[config.mk]
export PLATFORM = ihp-sg13g2
export DESIGN_NAME = key_debounce
export DESIGN_NICKNAME = d
export VERILOG_FILES = /design/src/rtl/key_debounce.sv
export SDC_FILE = /design/constraint.sdc
export NUM_CORES = 1
export LEC_CHECK = 0
export ABC_AREA = 1
export BUFFER_PORTS_ARGS = -buffer_cell sg13g2_buf_2
export CAP_MARGIN = 20
export CORE_ASPECT_RATIO = 0.5
export CORE_UTILIZATION = 35
export CTS_BUF_LIST = sg13g2_buf_8 sg13g2_buf_16
export DETAILED_ROUTE_END_ITERATION = 10
export PLACE_DENSITY = 0.6
export SLEW_MARGIN = 20
export SYNTH_ARGS = -nofsm -noshare
export SYNTH_HDL_FRONTEND = slang
export SYNTH_SLANG_ARGS = --single-unit
export TNS_END_PERCENT = 5
[constraint.sdc]
create_clock -name CLK -period 4.4 [get_ports CLK]
set_input_delay 0.66 -clock CLK [delete_from_list [all_inputs] [get_ports CLK]]
set_output_delay 0.66 -clock CLK [all_outputs]
set_load 0.02 [all_outputs]
[src/rtl/key_debounce.sv]
// ----------------------------------------------------------------------------
// key_debounce
//
// Debounces and edge-classifies the raw alarm-panel keys. The divided 50 Hz
// clock from the upstream divider is used purely as a sampling strobe: it is
// synchronised into the CLK domain and its rising edges become a one-cycle
// tick_ev. Every piece of key state advances only on tick_ev.
//
// Parameters:
//   N_KEYS     - number of independent key inputs
//   STABLE     - consecutive disagreeing tick samples needed to flip a
//                debounced level (1..15)
//   HOLD_TICKS - ticks a key must stay pressed before KEY_LONG fires
//                (1..1023)
//
// Ports:
//   CLK         in   1       system clock
//   RST         in   1       asynchronous reset, active-high
//   TICK        in   1       divided-clock level, asynchronous, rising edges used
//   KEY_IN      in   N_KEYS  raw key contacts, active-low, asynchronous
//   KEY_LVL     out  N_KEYS  debounced level, active-high
//   KEY_PRESS   out  N_KEYS  one-CLK pulse on KEY_LVL 0->1
//   KEY_RELEASE out  N_KEYS  one-CLK pulse on KEY_LVL 1->0
//   KEY_LONG    out  N_KEYS  one-CLK pulse once per press after HOLD_TICKS
//
// Latency from a TICK rising edge to an output change is 4 CLK:
// 2 synchroniser flops, 1 registered edge detect, 1 output register.
// ----------------------------------------------------------------------------
module key_debounce #(
   parameter int N_KEYS     = 4,
   parameter int STABLE     = 3,
   parameter int HOLD_TICKS = 50
) (
   input  logic              CLK,
   input  logic              RST,
   input  logic              TICK,
   input  logic [N_KEYS-1:0] KEY_IN,
   output logic [N_KEYS-1:0] KEY_LVL,
   output logic [N_KEYS-1:0] KEY_PRESS,
   output logic [N_KEYS-1:0] KEY_RELEASE,
   output logic [N_KEYS-1:0] KEY_LONG
);

   // Counter compare points, sized to the counter widths.
   localparam logic [3:0] STB_LAST  = 4'(STABLE - 1);
   localparam logic [9:0] HOLD_MAX  = 10'(HOLD_TICKS);
   localparam logic [9:0] HOLD_LAST = 10'(HOLD_TICKS - 1);

   // ------------------------------------------------------------------
   // Synchroniser and edge-detect registers
   // ------------------------------------------------------------------
   logic [1:0]        r_tick_sync;   // [0] meta, [1] synchronised
   logic              r_tick_d;      // previous synchronised TICK
   logic              r_tick_ev;     // registered rising-edge strobe
   logic [N_KEYS-1:0] r_key_meta;
   logic [N_KEYS-1:0] r_key_sync;    // synchronised raw keys, active-low

   // ------------------------------------------------------------------
   // Per-key state
   // ------------------------------------------------------------------
   logic [N_KEYS-1:0][3:0] r_stb_cnt;
   logic [N_KEYS-1:0][9:0] r_hold_cnt;
   logic [N_KEYS-1:0]      r_key_lvl;
   logic [N_KEYS-1:0]      r_key_press;
   logic [N_KEYS-1:0]      r_key_release;
   logic [N_KEYS-1:0]      r_key_long;

   // ------------------------------------------------------------------
   // Next-state wires
   // ------------------------------------------------------------------
   logic [N_KEYS-1:0]      w_pressed;     // synchronised key, active-high
   logic [N_KEYS-1:0]      w_disagree;
   logic [N_KEYS-1:0]      w_flip;        // debounced level toggles this tick
   logic [N_KEYS-1:0][3:0] w_stb_nxt;
   logic [N_KEYS-1:0][9:0] w_hold_nxt;
   logic [N_KEYS-1:0]      w_lvl_nxt;
   logic [N_KEYS-1:0]      w_press_nxt;
   logic [N_KEYS-1:0]      w_release_nxt;
   logic [N_KEYS-1:0]      w_long_nxt;

   assign w_pressed = ~r_key_sync;

   // TICK pipeline: two sync flops, a delay flop and the registered edge.
   // The three TICK flops reset high so a TICK already high when reset is
   // released never looks like a rising edge.
   always_ff @(posedge CLK or posedge RST) begin
      if (RST) begin
         r_tick_sync <= 2'b11;
         r_tick_d    <= 1'b1;
         r_tick_ev   <= 1'b0;
      end else begin
         r_tick_sync <= {r_tick_sync[0], TICK};
         r_tick_d    <= r_tick_sync[1];
         r_tick_ev   <= r_tick_sync[1] & ~r_tick_d;
      end
   end

   // Key synchronisers; reset to the released (high) contact state.
   always_ff @(posedge CLK or posedge RST) begin
      if (RST) begin
         r_key_meta <= {N_KEYS{1'b1}};
         r_key_sync <= {N_KEYS{1'b1}};
      end else begin
         r_key_meta <= KEY_IN;
         r_key_sync <= r_key_meta;
      end
   end

   // Decide per key whether this tick completes a run of disagreeing samples.
   always_comb begin
      w_disagree = '0;
      w_flip     = '0;
      for (int k = 0; k < N_KEYS; k++) begin
         w_disagree[k] = (w_pressed[k] != r_key_lvl[k]);
         if (r_tick_ev && w_disagree[k] && (r_stb_cnt[k] == STB_LAST)) begin
            w_flip[k] = 1'b1;
         end else begin
            w_flip[k] = 1'b0;
         end
      end
   end

   // Stability counter, level and press/release pulses.
   always_comb begin
      w_stb_nxt     = r_stb_cnt;
      w_lvl_nxt     = r_key_lvl;
      w_press_nxt   = '0;
      w_release_nxt = '0;
      for (int k = 0; k < N_KEYS; k++) begin
         if (!r_tick_ev) begin
            w_stb_nxt[k] = r_stb_cnt[k];
         end else if (!w_disagree[k]) begin
            // Any agreeing sample restarts the run.
            w_stb_nxt[k] = 4'd0;
         end else if (w_flip[k]) begin
            w_stb_nxt[k] = 4'd0;
            w_lvl_nxt[k] = ~r_key_lvl[k];
            if (w_pressed[k]) begin
               w_press_nxt[k] = 1'b1;
            end else begin
               w_release_nxt[k] = 1'b1;
            end
         end else begin
            w_stb_nxt[k] = r_stb_cnt[k] + 4'd1;
         end
      end
   end

   // Hold counter and long-press pulse. The counter is zero while released
   // and on the press tick itself; it also clears on the release tick so a
   // release can never coincide with a long-press.
   always_comb begin
      w_hold_nxt = r_hold_cnt;
      w_long_nxt = '0;
      for (int k = 0; k < N_KEYS; k++) begin
         if (!r_tick_ev) begin
            w_hold_nxt[k] = r_hold_cnt[k];
         end else if (!r_key_lvl[k] || w_flip[k]) begin
            w_hold_nxt[k] = 10'd0;
         end else if (r_hold_cnt[k] < HOLD_MAX) begin
            w_hold_nxt[k] = r_hold_cnt[k] + 10'd1;
            if (r_hold_cnt[k] == HOLD_LAST) begin
               w_long_nxt[k] = 1'b1;
            end else begin
               w_long_nxt[k] = 1'b0;
            end
         end else begin
            // Saturated: no further long-press until released.
            w_hold_nxt[k] = r_hold_cnt[k];
         end
      end
   end

   // Per-key state and output registers; pulses default to zero each cycle.
   always_ff @(posedge CLK or posedge RST) begin
      if (RST) begin
         r_stb_cnt     <= '0;
         r_hold_cnt    <= '0;
         r_key_lvl     <= '0;
         r_key_press   <= '0;
         r_key_release <= '0;
         r_key_long    <= '0;
      end else begin
         r_stb_cnt     <= w_stb_nxt;
         r_hold_cnt    <= w_hold_nxt;
         r_key_lvl     <= w_lvl_nxt;
         r_key_press   <= w_press_nxt;
         r_key_release <= w_release_nxt;
         r_key_long    <= w_long_nxt;
      end
   end

   assign KEY_LVL     = r_key_lvl;
   assign KEY_PRESS   = r_key_press;
   assign KEY_RELEASE = r_key_release;
   assign KEY_LONG    = r_key_long;

endmodule

* After elaboration in Yosys (flattened, before gate mapping)
Index checks and enable logic that the tools add are counted. Widths: inputs -> output; s select.
Word-level totals: logic and storage cells 147, register bits 84, input port bits 7
Cells by class: bitwise gates (word level) 7, add/subtract/negate cells 8, reduce and logical (&&, ||, !) cells 28, order comparisons 4, eq/ne operators 12, multiplexer cells 68
Operator list (number):
- $mux 10 | 8
- $mux 1 | 52
- $add 10x1->10 const B | 4
- $eq 10x6->1 const B | 4
- $lt 10x6->1 const B | 4
- $mux 4 | 8
- $add 4x1->4 const B | 4
- $eq 4x2->1 const B | 4
- $reduce_and 3->1 | 4
- $logic_and 1x1->1 | 8
- $reduce_and 2->1 | 4
- $reduce_bool 2->1 | 4
- $not 1->1 | 5
- $logic_not 1->1 | 4
- $logic_or 1x1->1 | 4
- $ne 1x1->1 | 4
- $not 4->4 | 1
- $and 1x1->1 | 1

* Logic depth before layout (Yosys ltp)
Gate-level depths: netlist (run 1).
word-level depth 8, mapped depth 9, mapped depth without buffers 9

* Least setup slack after synthesis (run 1)
OpenSTA, ideal clock, no wires.
path type reg2out, from register r_key_lvl[1], in the netlist KEY_LVL[1], to output port KEY_LVL[1], data required time 3.740 ns, data arrival time 0.262 ns, buffers on the path 0, setup slack 3.478 ns, cell stages (with the launch flop) 1, path through dfrbpq_1
RTL lines:
- start, declared | RTL line 63 | logic [N_KEYS-1:0] r_key_lvl;
- start signal, assigned | RTL line 186 | r_key_lvl <= w_lvl_nxt;
- end, declared | RTL line 38 | output logic [N_KEYS-1:0] KEY_LVL,
No word-level cell between the ends.

==> summary.txt, run 1 <==
status -> finished with violations
failing checks -> max-fanout violations
worst-path maximum fanout -> 8
gpl congestion -> 0.436
Top Ports -> 23
Worst EP required -> 4.52 ns
Crit Path Class -> input pin to asynchronous set/reset pin
post-route ant nets -> 0
Max-slew headroom -> 0.886
Hold Path Class -> flip-flop to flip-flop
Final #Nets -> 498
most common cell after layout, fill and taps aside -> dfrbpq_1
Syn Area/Cell -> 16.3 um^2
number of global-route vias before repair -> 2,886
setup TNS -> 0 ns
Worst Reg-to-Reg Cells -> 9
Max Slew Vio Count -> 0
synthesized cell area -> 7110 um^2
CTS H-tree depth -> 4
Post-DP HPWL -> 7200 um
CP startpoint kind -> input pin
CTS clk-pin slew, worst paths -> 0.03 ns
MaxCap Viol Count -> 0
core area -> 19,800 um^2
hold path depth -> 0
main flop type after synthesis -> dfrbpq_1
Filler Cells Inserted -> 1,201
clk buf depth -> 2
antenna diode instance count -> 0
DRT Wirelength -> 9680 um
max-fanout violation count -> 1
initial antenna violation count -> 0
drt pass-1 iters -> 6
P_leak -> 769 nW
later-pin clock latency in the skew report -> 0.30 ns
Seq/Total Area, Yosys -> 0.579
Initial Utilization -> 0.360
skew final -> 0.00809 ns
gr usage total -> 0.0442
TritonCTS Sinks -> 84
pwr dens -> 280 nW/um^2
drt drc -> 0
Max rail drop VDD -> 2.62 mV
DR vias -> 2,833
commonest cells after routing, fill and taps aside -> 84 x dfrbpq_1, 72 x nand2_1, 71 x inv_1, 55 x nor2_1, 26 x nor3_1
Total Die Area -> 32,100 um^2
RSZ-0062 raised after global routing -> false
Final Cycle Share -> 0.362
syn nets -> 444
die span in x -> 237 um
Post-Synthesis Cells -> 437
largest net degree at the start of global routing -> 17
CTS Buf Count -> 17
IO Port Bufs -> 22
CTS Root Cell -> buf_8
crit path DAT -> 1.71 ns
fmax -> 627 MHz
global-route wire length before repair -> 16,700 um
Final min period -> 1.59 ns
Final Hold Viols -> 0
# setup viols final -> 0
Yosys warnings -> 1
Synth cell types -> 26
CTS Hold Bufs -> 0
post-CTS setup buffers -> 0
Routed WL per cell -> 19.3 um
Die Height -> 136 um
synthesis-to-layout area growth -> 15.1%
Synth Register Bits -> 84
Final Util -> 0.414
row cnt -> 26
CP Capture Type -> asynchronous set/reset pin
TAP cells -> 0
grt total ovfl -> 0
Worst Tran Pin Value -> 0.286 ns
via/cell ratio -> 5.65
CTS tree -> done
share of layout cells above drive strength 1 -> 0.130
CTS resizes -> 0
1st-iter DRT viols -> 114
==> Yosys cell counts (all sizes together) (6+ instances only) <==
library cell  count  share of area
nand3            25          0.032
dfrbpq           84           0.58
a21oi            15          0.021
nand2            86          0.095
xnor2            11          0.022
xor2              8          0.016
nand4            16          0.024
nand2b            6         0.0077
inv              61          0.049
buf               7          0.012
nor3             26          0.033
nor2             61          0.065
nor2b            15          0.020
==> layer usage <==
| metal | GRT usage | wire [um] | up-vias |
|---|---|---|---|
| Metal4 | 0 | 78 | 0 |
| Metal3 | 0.0705 | 4000 | 28 |
| Metal1 | - | - | 1570 |
| Metal2 | 0.111 | 5600 | 1235 |
| Metal5 | 0 | 0 | - |
==> critical path, stage by stage <==
cell and delay [ns]:
buf_2 0.06, inv_1 0.10, buf_1 0.20, buf_1 0.21
buf_1 0.24, buf_1 0.24
==> through the flow <==
step	power (mW)	worst slack, ns	instance area (um^2)	instances	hold slack [ns]
2_1_floorplan	1.44	2.08	7110	437	0.184
3_3_place_gp	1.50	2.48	7370	472	0.186
3_5_place_dp	1.51	2.46	7370	472	0.186
4_1_cts	2.31	2.78	8180	501	0.194
5_1_grt	2.39	2.72	8180	501	0.177
6_report	2.29	2.81	8180	501	0.192
==> power by group <==
part	internal, mW	switching (mW)
registers	1.18	0.0685
clock network	0.552	0.243
logic	0.0969	0.147
==> cell type report <==
cell class / instances / area [um^2] / share of cell area
flip-flops and latches: 84 / 4120 / 0.503
multi-input cells: 285 / 2560 / 0.313
clock buffers: 17 / 749 / 0.0916
inverters: 61 / 347 / 0.0424
repair buffers: 42 / 345 / 0.0421
clock inverters: 12 / 65.3 / 0.00798
==> sequential cells by signal, indices dropped and copies added, names as in the netlist <==
register,count
KEY_LONG,4
KEY_LVL,4
r_tick_d,1
r_key_meta,4
r_tick_sync,2
KEY_RELEASE,4
r_key_sync,4
r_hold_cnt,40
KEY_PRESS,4
r_tick_ev,1
r_stb_cnt,16
==> worst paths after layout <==
check / endpoint / slack [ns] / startpoint
max in group CLK: KEY_LVL[1] / 3.07 / KEY_LVL[1]$_DFFE_PP0P_
worst max-delay path: r_hold_cnt[15]$_DFFE_PP0P_ / 2.81 / RST
min in group asynchronous: r_stb_cnt[15]$_DFFE_PP0P_ / 0.66 / RST
worst min-delay path: r_tick_sync[1]$_DFF_PP1_ / 0.19 / r_tick_sync[0]$_DFF_PP1_
worst max register to register: r_hold_cnt[15]$_DFFE_PP0P_ / 3.09 / r_tick_ev$_DFF_PP0_
worst min register to register: r_tick_sync[1]$_DFF_PP1_ / 0.19 / r_tick_sync[0]$_DFF_PP1_
==> logic make-up after synthesis <==
family,share of synthesized area
XOR/XNOR,0.0388
AO/OA/AOI/OAI,0.0270
flip-flops,0.579
AND/OR/NAND/NOR,0.294
buffers and inverters,0.0612
Power figures use the tool's default switching activity.
==> inputs of run 2 (changes only) <==
--- a/config.mk
+++ b/config.mk
@@ -5,7 +5,7 @@
 export SDC_FILE = /design/constraint.sdc
 export NUM_CORES = 1
 export LEC_CHECK = 0
-export ABC_AREA = 1
+export ABC_AREA = 0
 export BUFFER_PORTS_ARGS = -buffer_cell sg13g2_buf_2
 export CAP_MARGIN = 20
 export CORE_ASPECT_RATIO = 0.5
==> constraint.sdc (replaced) <==
create_clock -name CLK -period 1.6 [get_ports CLK]
set_input_delay 0.24 -clock CLK [delete_from_list [all_inputs] [get_ports CLK]]
set_output_delay 0.24 -clock CLK [all_outputs]
set_load 0.02 [all_outputs]
==> run 2 against run 1 <==
  * The run still ends with max-fanout violations unresolved
  * Critical path depth unchanged
  * Synthesized area decreased by 3.3%
  * Largest power group unchanged
  * Global-route usage barely moved
  * Clock skew shrank 0.0037 ns
  * Cell area shrank 2.1%
  * Total power grew to 2.8 times the previous value
==> summary.txt, run 2 <==
Final #Nets -> 429
MaxCap Viol Count -> 0
Total Die Area -> 31,300 um^2
skew final -> 0.00435 ns
syn nets -> 370
CP startpoint kind -> flip-flop
CTS clk-pin slew, worst paths -> 0.03 ns
later-pin clock latency in the skew report -> 0.30 ns
area leader, netlist -> dfrbpq_1
Routed WL per cell -> 21.5 um
max-fanout violation count -> 1
most common cell after layout, fill and taps aside -> dfrbpq_1
Final Hold Viols -> 0
Final min period -> 1.21 ns
commonest cells after routing, fill and taps aside -> 84 x dfrbpq_1, 32 x inv_1, 27 x nand2_1, 27 x and2_1, 25 x nor2_1
ranking of synthesized cells by area -> dfrbpq_1 60%, and2_1 3.6%, o21ai_1 3.2%, nand2_1 2.9%, nor3_1 2.8%
synthesized cell area -> 6870 um^2
1st-iter DRT viols -> 177
crit path DAT -> 1.39 ns
share of layout cells above drive strength 1 -> 0.139
CTS H-tree depth -> 4
Metal2 WL -> 5100 um
antenna diode instance count -> 0
Final Util -> 0.429
mux contribution to synthesized area -> 0.0264
Hold Path Class -> input pin to flip-flop
gr usage total -> 0.0439
die span in x -> 233 um
Final Cycle Share -> 0.758
Max-slew headroom -> 0.849
crit-path max cell delay -> 0.21 ns
number of global-route vias before repair -> 2,719
IO Port Bufs -> 22
pwr dens -> 797 nW/um^2
CTS Buf Count -> 17
wire length on Metal3 -> 4150 um
clk buf depth -> 2
Compound-Gate Fraction of Synth Area -> 0.0763
via/cell ratio -> 6.02
CTS Hold Bufs -> 0
Filler Cells Inserted -> 1,091
CTS resizes -> 0
Syn Area/Cell -> 18.9 um^2
TAP cells -> 0
drt drc -> 0
top flop regs -> r_hold_cnt x40, r_stb_cnt x16
Max rail drop VDD -> 10.7 mV
Crit-path slowest cell -> nand3_1
Post-Synthesis Cells -> 363
Die Height -> 134 um
simple-gate area share of the yosys netlist -> 0.256
most numerous cell in the Yosys netlist -> dfrbpq_1
post-route ant nets -> 0
Post-DP HPWL -> 6600 um
worst-path maximum fanout -> 8
synth cell count leaders -> 84 x dfrbpq_1, 27 x and2_1, 27 x nand2_1
Top Ports -> 23
DR vias -> 2,602
failing checks -> max-fanout violations
largest net degree at the start of global routing -> 17
Worst EP required -> 1.78 ns
# setup viols final -> 0
CP dominant cell by count -> nand3_1
total power -> 6.39 mW
DRT Wirelength -> 9310 um
Metal4 WL post-DR -> 47 um
largest family of logic cells by synthesized area -> simple AND/OR/NAND/NOR gates
grt total ovfl -> 0
synthesis-to-layout area growth -> 16.6%
P_leak -> 720 nW
Worst Tran Pin Value -> 0.379 ns
main flop type after synthesis -> dfrbpq_1
Initial Utilization -> 0.368
Yosys warnings -> 1
Largest Register -> r_hold_cnt
row cnt -> 25
CTS tree -> done
Yosys top cell area share -> 0.599
Top Metal Used -> Metal4
status -> finished with violations
TritonCTS Sinks -> 84
RSZ-0062 raised after global routing -> false
Crit Path Class -> flip-flop to flip-flop
setup TNS -> 0 ns
CTS Root Cell -> buf_8
Max Slew Vio Count -> 0
worst-path cell chain -> buf_1, nor2b_2, nand3_1, nand3_1, nor4_2, a21o_1
initial antenna violation count -> 0
fmax -> 825 MHz
CP Capture Type -> flip-flop
post-CTS setup buffers -> 0
global-route wire length before repair -> 15,900 um
drt pass-1 iters -> 5
Synth Register Bits -> 84
gpl congestion -> 0.440
max reg flops -> 40
Seq/Total Area, Yosys -> 0.599
post-synthesis xor/xnor area fraction -> 0.0169
Synth cell types -> 32
core area -> 18,700 um^2
==> run 2: changes by cell type after synthesis, moves of 7 or more <==
cell	change
a21o_1	+7
a21oi_1	+7
and2_1	+25
inv_1	-38
mux2_1	+10
nand2_1	-45
nand2_2	-14
nand3_1	-10
nand4_1	-11
nor2_1	-30
nor4_2	+8
o21ai_1	+19
==> run 2: path summary, 6_finish.rpt <==
path,from,end,slack [ns],cells past startpoint
hold / removal,KEY_IN[2],r_key_meta[2]$_DFF_PP1_,0.05,2
min in group asynchronous,RST,r_hold_cnt[25]$_DFFE_PP0P_,0.21,2
hold reg to reg,r_key_meta[1]$_DFF_PP1_,r_key_sync[1]$_DFF_PP1_,0.19,0
setup reg to reg,r_tick_ev$_DFF_PP0_,r_hold_cnt[4]$_DFFE_PP0P_,0.39,6
setup / recovery,r_tick_ev$_DFF_PP0_,r_hold_cnt[4]$_DFFE_PP0P_,0.39,6
max in group asynchronous,RST,r_tick_d$_DFF_PP1_,0.92,4
==> run 2: metal layers <==
layer,up-vias,track usage
Metal5,-,0
Metal3,15,0.0719
Metal1,1443,-
Metal2,1144,0.108
Metal4,0,0
==> run 2: logic make-up after synthesis <==
group,count (synthesis)
AND/OR/NAND/NOR,180
multiplexers,10
flip-flops,84
XOR/XNOR,8
buffers and inverters,27
AO/OA/AOI/OAI,54
==> run 2: worst max-delay path: cells and delay by family, from the launching register on <==
kind	cells	cell delay, ns
and+or+nand+nor	4	0.64
DFF	1	0.18
buffers and inverters	1	0.16
AOI/OAI and AO/OA	1	0.12
==> run 2: layout make-up <==
type                       instances  area, um^2  share of cell area
multi-input combinational        252        2580               0.322
timing repair buffer              46         385              0.0480
sequential                        84        4120               0.513
clock buffer                      17         749              0.0935
clock inverter                    12        65.3             0.00815
inverter                          21         116              0.0145
==> run 2: power by group <==
group | internal (mW) | switching [mW]
combinational | 0.316 | 0.359
clock | 1.52 | 0.676
sequential | 3.27 | 0.251
==> run 2: through the flow <==
step | area (um^2) | cells | setup slack (ns) | hold slack (ns)
6_report | 8010 | 432 | 0.388 | 0.0488
5_1_grt | 8010 | 432 | 0.263 | 0.0210
4_1_cts | 8010 | 432 | 0.378 | 0.0321
3_5_place_dp | 7200 | 403 | 0.365 | 0.184
3_3_place_gp | 7200 | 403 | 0.416 | 0.184
2_1_floorplan | 6880 | 363 | 0.420 | 0.184
==> inputs of run 3 (changes only) <==
==> constraint.sdc (replaced) <==
create_clock -name CLK -period 1.2 [get_ports CLK]
set_input_delay 0.18 -clock CLK [delete_from_list [all_inputs] [get_ports CLK]]
set_output_delay 0.18 -clock CLK [all_outputs]
set_load 0.02 [all_outputs]
==> run 3 against run 2 <==
  * The flow still finishes with violations (max-fanout violations)
  * Core utilization grew 1.1 points
  * Global-route usage grew 0.078 points
  * Register-to-register slack lost 0.27 ns
  * Die area is the same
  * Sequential share of layout area shrank 1.3 points
  * Routed wire length grew 4.8%
  * Clock-buffer cell count is the same
  * Hold slack gained 0.092 ns
  * Cell count grew 3.7%
  * Critical endpoint is now r_hold_cnt[1]$_DFFE_PP0P_
  * Highest routed layer unchanged
==> summary.txt, run 3 (synthesis gave the netlist of run 2 again) <==
# setup viols final -> 0
top flop regs -> r_hold_cnt x40, r_stb_cnt x16
Hold Slack -> 0.140 ns
DP Cell Count -> 414
grt total ovfl -> 0
TAP cells -> 0
number of global-route vias before repair -> 2,844
die span in x -> 233 um
core area -> 18,700 um^2
Worst R2R Setup Slack -> 0.11 ns
Max-slew headroom -> 0.859
1st-iter DRT viols -> 175
gr usage total -> 0.0446
multi-input gate area in the final layout -> 2580 um^2
max reg flops -> 40
Post-DP HPWL -> 6910 um
CTS clk-pin slew, worst paths -> 0.03 ns
storage element area -> 4120 um^2
Worst EP required -> 1.38 ns
non-filler cells, final -> 448
Final Cycle Share -> 0.904
CP startpoint kind -> flip-flop
CP Capture Type -> flip-flop
Filler Cells Inserted -> 1,087
total power -> 8.56 mW
later-pin clock latency in the skew report -> 0.30 ns
pwr dens -> 1040 nW/um^2
most common cell after layout, fill and taps aside -> dfrbpq_1
Hold Path Class -> input pin to asynchronous set/reset pin
Die Height -> 134 um
max-fanout violation count -> 1
Initial Utilization -> 0.368
Final min period -> 1.09 ns
failing checks -> max-fanout violations
status -> finished with violations
Routed WL per cell -> 21.8 um
Worst Tran Pin Value -> 0.354 ns
Final Hold Viols -> 0
RSZ-0062 raised after global routing -> false
Worst Reg-to-Reg Cells -> 6
drt drc -> 0
Largest Register -> r_hold_cnt
MaxCap Viol Count -> 0
Crit Path Class -> flip-flop to flip-flop
Top Ports -> 23
Final #Nets -> 445
largest net degree at the start of global routing -> 17
TritonCTS Sinks -> 84
CTS tree -> done
CTS Root Cell -> buf_8
skew final -> 0.00635 ns
worst-path maximum fanout -> 8
via/cell ratio -> 5.96
antenna diode instance count -> 0
global-route wire length before repair -> 16,400 um
crit path DAT -> 1.27 ns
clk buf depth -> 2
Total Die Area -> 31,300 um^2
Max Slew Vio Count -> 0
Max rail drop VDD -> 7.24 mV
reg-to-reg critical path startpoint -> r_tick_ev$_DFF_PP0_
CTS Buf Count -> 17
setup TNS -> 0 ns
share of layout cells above drive strength 1 -> 0.152
initial antenna violation count -> 0
P_leak -> 709 nW
DRT Wirelength -> 9750 um
post-route ant nets -> 0
DR vias -> 2,670
synthesis-to-layout area growth -> 19.6%
terminus of the critical flop-to-flop path -> r_hold_cnt[1]$_DFFE_PP0P_
CTS H-tree depth -> 4
post-CTS setup buffers -> 0
commonest cells after routing, fill and taps aside -> 83 x dfrbpq_1, 32 x inv_1, 28 x buf_2, 27 x nand2_1, 27 x and2_1
row cnt -> 25
drt pass-1 iters -> 4
IO Port Bufs -> 22
fmax -> 921 MHz
gpl congestion -> 0.440
-- run 3: cell types whose count changed in the layout (fill, tap and decap cells not counted) --
cell           before  now
dlygate4sd3_1       0    5
buf_1              21   25
buf_2              24   28
buf_8               1    3
buf_4               1    2
dfrbpq_1           84   83
dfrbpq_2            0    1
-- run 3: worst max-delay path, stage by stage, from the launching register on --
cell and delay, ns:
dfrbpq_2 0.24, nor2b_2 0.15, nand3_1 0.15, nand3_1 0.08
buf_1 0.15, nor3_1 0.08, a21o_1 0.12
-- run 3: metrics by stage --
stage | util | cell area [um^2] | worst slack [ns]
6_report | 0.440 | 8220 | 0.115
5_1_grt | 0.440 | 8220 | 0.0142
4_1_cts | 0.440 | 8220 | 0.0371
3_5_place_dp | 0.392 | 7330 | -0.0613
3_3_place_gp | 0.391 | 7310 | 0.0901
2_1_floorplan | - | 6880 | 0.0802
-- run 3: layout make-up --
| cell class | instances | share of cell area |
|---|---|---|
| multi-input cells | 252 | 0.314 |
| clock buffers | 17 | 0.0911 |
| clock inverters | 12 | 0.00794 |
| inverters | 21 | 0.0141 |
| repair buffers | 62 | 0.0721 |
| flip-flops and latches | 84 | 0.501 |
-- run 3: timing repair --
action	in CTS	in global routing
setup endpoints to repair	0	31
hold buffers	5	0
endpoints found under the hold margin	5	0
gates resized for setup	0	1
-- run 3: worst max path at each step --
| stage | endpoint | slack [ns] | start |
|---|---|---|---|
| floorplan | KEY_LONG[0]$_DFF_PP0_ | 0.08 | RST |
| global placement | r_hold_cnt[10]$_DFFE_PP0P_ | 0.09 | r_tick_ev$_DFF_PP0_ |
| detailed placement | r_hold_cnt[11]$_DFFE_PP0P_ | -0.06 | RST |
| CTS | r_hold_cnt[1]$_DFFE_PP0P_ | 0.04 | r_tick_ev$_DFF_PP0_ |
| global route | r_hold_cnt[10]$_DFFE_PP0P_ | 0.01 | r_tick_ev$_DFF_PP0_ |
| finish | r_hold_cnt[1]$_DFFE_PP0P_ | 0.11 | r_tick_ev$_DFF_PP0_ |
-- run 3: where the power goes --
part           total, mW  internal (mW)  switching, mW
logic              0.947          0.457          0.490
clock network       2.92           2.02          0.899
registers           4.69           4.36          0.335
total               8.56           6.84           1.72
-- run 3: per-layer routing --
metal / vias up / wire length (um) / GRT usage
Metal5: - / 0 / 0
Metal4: 0 / 28 / 0
Metal3: 16 / 4280 / 0.0741
Metal2: 1181 / 5440 / 0.109
Metal1: 1473 / - / -
